<file path="src/rtl/tcam_hit_sequencer.sv">
// tcam_hit_sequencer: expands one TCAM hit vector into a lowest-first stream of matching word addresses
module tcam_hit_sequencer #(
    parameter int Words       = 16,
    parameter int AddressSize = 4,
    parameter int ID_Width    = 4
) (
    input  logic                   clk,
    input  logic                   rst_n,
    input  logic                   Hit_Valid_In,
    input  logic [Words-1:0]       HitLine_In,
    input  logic [ID_Width-1:0]    PacketID_In,
    output logic                   Hit_Ready_Out,
    output logic                   Addr_Valid_Out,
    output logic [AddressSize-1:0] Addr_Out,
    output logic [ID_Width-1:0]    PacketID_Out,
    output logic                   Last_Out,
    output logic [AddressSize:0]   Match_Cnt_Out,
    input  logic                   Addr_Ready_In,
    output logic                   Miss_Out
);
    typedef enum logic {IDLE, SCAN} state_t;

    state_t                state, state_n;
    logic [Words-1:0]      pending, pending_n, low_bit;
    logic [ID_Width-1:0]   id_q;
    logic [AddressSize:0]  cnt_q, popcnt;
    logic                  miss_q, accept, xfer;

    assign PacketID_Out   = id_q;
    assign Match_Cnt_Out  = cnt_q;
    assign Miss_Out       = miss_q;
    assign Addr_Valid_Out = (state == SCAN);
    assign low_bit        = pending & (~pending + Words'(1));
    assign Last_Out       = (|pending) && ((pending & (pending - Words'(1))) == '0);

    // priority encode: lowest pending bit wins, so scan from the top down
    always_comb begin
        Addr_Out = '0;
        for (int i = Words - 1; i >= 0; i--)
            if (pending[i]) Addr_Out = AddressSize'(i);
    end

    // population count of the incoming hit vector
    always_comb begin
        popcnt = '0;
        for (int i = 0; i < Words; i++)
            popcnt = popcnt + (AddressSize + 1)'(HitLine_In[i]);
    end

    // next-state, handshake and pending-vector update; a capture overrides the final clear
    always_comb begin
        Hit_Ready_Out = (state == IDLE) || (state == SCAN && Last_Out && Addr_Ready_In);
        accept        = Hit_Valid_In && Hit_Ready_Out;
        xfer          = (state == SCAN) && Addr_Ready_In;
        state_n       = state;
        pending_n     = pending;
        if (xfer) pending_n = pending & ~low_bit;
        if (xfer && Last_Out) state_n = IDLE;
        if (accept) begin
            pending_n = HitLine_In;
            state_n   = (|HitLine_In) ? SCAN : IDLE;
        end
    end

    // state register
    always_ff @(posedge clk or negedge rst_n) begin
        if (!rst_n) state <= IDLE;
        else        state <= state_n;
    end

    // pending vector, captured packet attributes and miss pulse
    always_ff @(posedge clk or negedge rst_n) begin
        if (!rst_n) begin
            pending <= '0;
            id_q    <= '0;
            cnt_q   <= '0;
            miss_q  <= 1'b0;
        end else begin
            pending <= pending_n;
            miss_q  <= accept && !(|HitLine_In);
            if (accept) begin
                id_q  <= PacketID_In;
                cnt_q <= popcnt;
            end
        end
    end
endmodule

</file>
<file path="config.mk">
export PLATFORM = ihp-sg13g2
export DESIGN_NAME = tcam_hit_sequencer
export DESIGN_NICKNAME = d
export VERILOG_FILES = /design/src/rtl/tcam_hit_sequencer.sv
export SDC_FILE = /design/constraint.sdc
export NUM_CORES = 1
export LEC_CHECK = 0
export ABC_CLOCK_PERIOD_IN_PS = 2950
export BUFFER_PORTS_ARGS = -buffer_cell sg13g2_buf_2
export CORE_MARGIN = 20
export CORE_UTILIZATION = 35
export CTS_CLUSTER_DIAMETER = 200
export DETAILED_ROUTE_END_ITERATION = 16
export GPL_TIMING_DRIVEN = 0
export HOLD_SLACK_MARGIN = 0.06
export SETUP_SLACK_MARGIN = 0.3
export SLEW_MARGIN = 30
export SYNTH_ARGS = -nofsm -noshare
export SYNTH_HDL_FRONTEND = slang
export SYNTH_SLANG_ARGS = --single-unit
</file>
<file path="constraint.sdc">
create_clock -name clk -period 2.95 [get_ports clk]
set_clock_uncertainty 0.1 [all_clocks]
set_input_delay 0.1475 -clock clk [delete_from_list [all_inputs] [get_ports clk]]
set_output_delay 0.1475 -clock clk [all_outputs]
set_load 0.03 [all_outputs]
</file>
; Word-level counts from Yosys, hierarchy flattened
; Cells that the tools add are included.
[totals]
regBits = 27
latchBits = 0
ram_bits = 0
rom_bits = 0
input_bits = 24
output_inout_bits = 17
mem_count = 0
[op_classes]
addsub = 17
mul = 0
n_div = 0
order_cmp = 0
eq_ne = 0
shifts = 0
muxes = 21
n_bitwise = 6
n_reduce_logical = 14
[op_table]
columns = cell, n
row1 = 2-to-1 mux 4 bit, 16
row2 = adder 5 x 1 -> 5 bit, 11
row3 = bitwise AND 16 bit, 3
row4 = 2-to-1 mux 16 bit, 2
row5 = inverter 16 bit, 2
row6 = OR reduction 16 bit, 2
row7 = adder 16 x 1 -> 16 bit (second input constant), 1
row8 = zero test 16 bit, 1
row9 = subtractor 16 x 1 -> 16 bit (second input constant), 1
row10 = logical AND 1 bit, 7
row11 = adder 4 x 1 -> 5 bit, 1
row12 = adder 3 x 1 -> 4 bit, 1
row13 = nonzero test 2 bit, 2
row14 = adder 2 x 1 -> 3 bit, 1
row15 = 2-to-1 mux 1 bit, 3
row16 = adder 1 x 1 -> 2 bit, 1
row17 = zero test 1 bit, 1
row18 = logical OR 1 bit, 1
row19 = inverter 1 bit, 1

; Longest topological paths before layout
[logic_depth]
depth_word = 16
depth_mapped = 11
ltp_nobuf = 10

; Worst setup path before layout
; No wires, ideal clock.
[synth_path]
path_kind = flip-flop to flip-flop
start = register pending[0]
end = register pending[3]
setup_time_ns = 0.118
arrival_time_ns = 1.898
path_slack_ns = 0.834
path_stages_with_launch = 12
n_path_buf = 1
cell_sequence = dfrbpq_1 -> nor4_2 -> and3_1 -> mux2_1 -> mux2_1 -> nor4_2 -> a21oi_2 -> nor2_2 -> buf_8 -> o21ai_1 -> a22oi_1 -> inv_1
[synth_between]
elab_chain_len = 9
elab_cells_between_ends = 17
[synth_lines]
columns = element, line
row1 = start: declaration, 24  ; logic [Words-1:0] pending, pending_n, low_bit;
row2 = start signal: assignment, 79  ; pending <= pending_n;
row3 = subtractor 16 x 1 -> 16 bit, 34  ; assign Last_Out = (|pending) && ((pending & (pending - Words'(1))) == '0);
row4 = bitwise AND 16 bit, 34
row5 = zero test 16 bit, 34
row6 = logical AND 1 bit *, 34
row7 = named net Last_Out, 16  ; output logic Last_Out,
row8 = logical AND 1 bit * (2 in a row), 52  ; Hit_Ready_Out = (state == IDLE) || (state == SCAN && Last_Out && Addr_Ready_In);
row9 = logical OR 1 bit *, 52
row10 = logical AND 1 bit *, 53  ; accept = Hit_Valid_In && Hit_Ready_Out;
row11 = 2-to-1 mux 16 bit or nonzero test 2 bit (tied branches), n/a
; The timed path passes the listed nets; every way through them passes the cells marked *. The select of a mux whose other input is x is not followed.
; A chain may end at the register's enable or synchronous reset.

; Final worst setup path
[layout_path]
start = register pending[0]
end = register pending[2]
[layout_between]
elab_chain_len = 9
elab_cells_between_ends = 17
[layout_lines]
columns = element, line
row1 = subtractor 16 x 1 -> 16 bit, 34
row2 = bitwise AND 16 bit, 34
row3 = zero test 16 bit, 34
row4 = logical AND 1 bit, 34
row5 = logical AND 1 bit (2 in a row), 52
row6 = logical OR 1 bit, 52
row7 = logical AND 1 bit, 53
row8 = 2-to-1 mux 16 bit or nonzero test 2 bit (tied branches), n/a
; Parallel ways exist; a longest one is shown, timed or not. The select of a mux whose other input is x is not followed.

==> metrics <==
RSZ-0062 raised after global routing yes; GRT Total Usage 5.78%; Synth area leaders dfrbpq_1, o21ai_1, xnor2_1, a22oi_1, inv_1; final hold viol count 0; clock buffer count from CTS 5; sequential area share after synthesis 33.3%; Final setup violation count 0; Post-synth top flop dfrbpq_1; CP max stage delay 0.25 ns; f_max 408 MHz; Worst Path Buf+Inv 5; Final GP Congestion 0.506; wire per inst 24.7 um; PortBufs 40; Final Routed Wirelength 9.14 mm; # fillers 698; Tot Pwr 0.00238 W; slew at the pin closest to its max-slew limit 0.376 ns; Compound-Gate Fraction of Synth Area 24.7%; antenna violations before repair 0; Tcrit/Tclk final 83.2%; cell area after synthesis 3970 um^2; FF-to-FF path depth 14; Via density 6.32; Slew HR 85.0%; VDD IR max 0.00729 V; drt first pass iters 4; H-tree depth 2; Ys Warns 1; die width 146 um; most common cell in the netlist o21ai_1; simple-gate share of the synthesized area 23.6%; pins over their slew limit 0; crit start category flop; CTS max path bufs 2; floorplan core area 10800 um^2; Reg area 1320 um^2; CTS root buffer buf_4; CP Class flop to flop; post-route ant nets 0; Tmin final 2.45 ns; max-fanout violation count 0; multi-input logic area 2340 um^2; Tapcell Cnt 0; Seq cells post-synth 27; initial core utilization 36.7%; Remaining Overflow, GRT 0; Die Ht 146 um; Worst R2R Setup Slack 0.50 ns; DIE AREA 21500 um^2; clock net sink count 27; I/O pin total 41; Power Dens Cells 511 nW/um^2; worst r2r src pending[0]; first-pass GRT wire length 14.4 mm; leading area contributor after synthesis dfrbpq_1; status complete, no violations; Yosys cell types 30; cell depth of the worst setup path 14; Crit path required time 2.92 ns; CP Cell Sequence nor4_2 > buf_2 > nand4_1 > o21ai_1 > nand4_1 > nor4_2 > a21oi_2 > nor2_2 > buf_8 > buf_1 > buf_8 > buf_1 > nand2_1 > o21ai_1; vias in the first global route 2318; cell count after synthesis 298; mux contribution to synthesized area 3.20%; xor/xnor share of the synthesized area 7.32%; Area Growth Syn to Fin 17.3%; crit path from pending[0]; P_leak 405 nW; number of max-cap violations 0; FF-to-FF End pending[2]; Post-synth top cells o21ai_1, inv_1, dfrbpq_1; DPL Wire Length 7.30 mm; critical path data arrival time 2.42 ns; antenna cells 0; CP Capture Type flop; largest net degree at the start of global routing 9; clock latency on the worst-skew pair 0.20 ns; CP max stage cell dfrbpq_1; main combinational cell family by area after synthesis compound AO/OA/AOI/OAI gates; cell family with most CP delay simple AND/OR/NAND/NOR gates; type of the tightest min-delay check input port to flop; DRC 0; Clock transition at path regs 0.05 ns; vias 2338; CTS tree built; syn avg cell area 13.3 um^2; final net count 395; total nets after synthesis 322; fraction of layout cells with a size suffix above 1 15.1%; DRT iter0 DRCs 189; setup TNS 0 ns; post-synth top area share 33.3%; critical path endpoint pending[2]; row count 27; Worst Path Max Fanout 8
[cells in the final DEF, fill, tap and decap left out, types with 6 or more instances in the layout]
cell	netlist	final
buf_2	2	44
o21ai_1	41	41
inv_1	35	36
dfrbpq_1	27	27
nor2_1	26	26
buf_1	4	22
a21oi_1	21	21
a22oi_1	21	21
nand2_1	18	18
xnor2_1	17	17
nand3_1	8	8
nor4_1	8	8
nand4_1	8	8
and2_1	7	7
mux2_1	7	7
a21o_1	7	7
or2_1	6	6
a221oi_1	6	6
dlygate4sd3_1	0	6
[how the worst min path moves through the flow]
stage	startpoint	endpoint	slack (ns)	cells past startpoint
4_1_cts	HitLine_In[2]	pending[2]	0.06	3
3_3_place_gp	Match_Cnt_Out[0]	Match_Cnt_Out[0]	0.19	2
2_1_floorplan	rst_n	Addr_Valid_Out	0.14	0
5_1_grt	HitLine_In[2]	pending[2]	0.07	3
3_5_place_dp	Match_Cnt_Out[0]	Match_Cnt_Out[0]	0.20	2
6_report	HitLine_In[2]	pending[2]	0.07	3
[stage by stage]
step	hold slack [ns]	setup slack (ns)	std cells	instance area (um^2)	util [%]
after CTS	0.0638	0.318	363	4600	42.5
after detailed placement	0.196	0.340	351	4430	40.9
after global placement	0.192	0.630	338	4330	40.0
after floorplan	0.143	0.834	298	3970	-
final	0.0706	0.496	370	4660	43.0
after global routing	0.0677	0.294	370	4660	43.0
[metal layers]
| layer | wire length [um] | vias up | track usage (%) |
|---|---|---|---|
| Metal1 | - | 1222 | - |
| Metal2 | 4510 | 1073 | 13.6 |
| Metal3 | 4350 | 43 | 9.69 |
| Metal4 | 283 | 0 | 0.345 |
| Metal5 | 0 | - | 0 |
[tightest hold or removal path: cells and delay by family]
family / cells / cell delay [ns]
compound gates: 1 / 0.04
buf+inv: 1 / 0.10
simple gates: 1 / 0.05
[layout make-up]
class / instances / area share, %
Buffer: 9 / 2.53
Clock buffer: 5 / 1.56
Clock inverter: 1 / 0.117
Inverter: 35 / 4.09
Multi-Input combinational cell: 227 / 50.2
Sequential cell: 27 / 28.4
Timing Repair Buffer: 66 / 13.1
[power by group]
group | switching [W] | internal (W)
Combinational | 0.000828 | 0.000585
Clock | 0.0000798 | 0.0000638
Sequential | 0.000100 | 0.000719
[state kept, by name (all words and copies together), names as in the netlist]
name	flops
PacketID_Out	4
pending	16
Addr_Valid_Out	1
Miss_Out	1
Match_Cnt_Out	5
[cell families after synthesis]
group,after synthesis
AND/OR/NAND/NOR,103
AO/OA/AOI/OAI,97
buffers and inverters,44
flip-flops,27
XOR/XNOR,20
multiplexers,7
[repair_timing]
action                                  in CTS  in global routing
hold endpoints to repair                     6                  0
hold buffers                                 6                  0
gates resized for setup                      0                  1
endpoints found under the setup margin       0                  9
setup buffers                                0                  7
(Power assumes the default switching activity.)
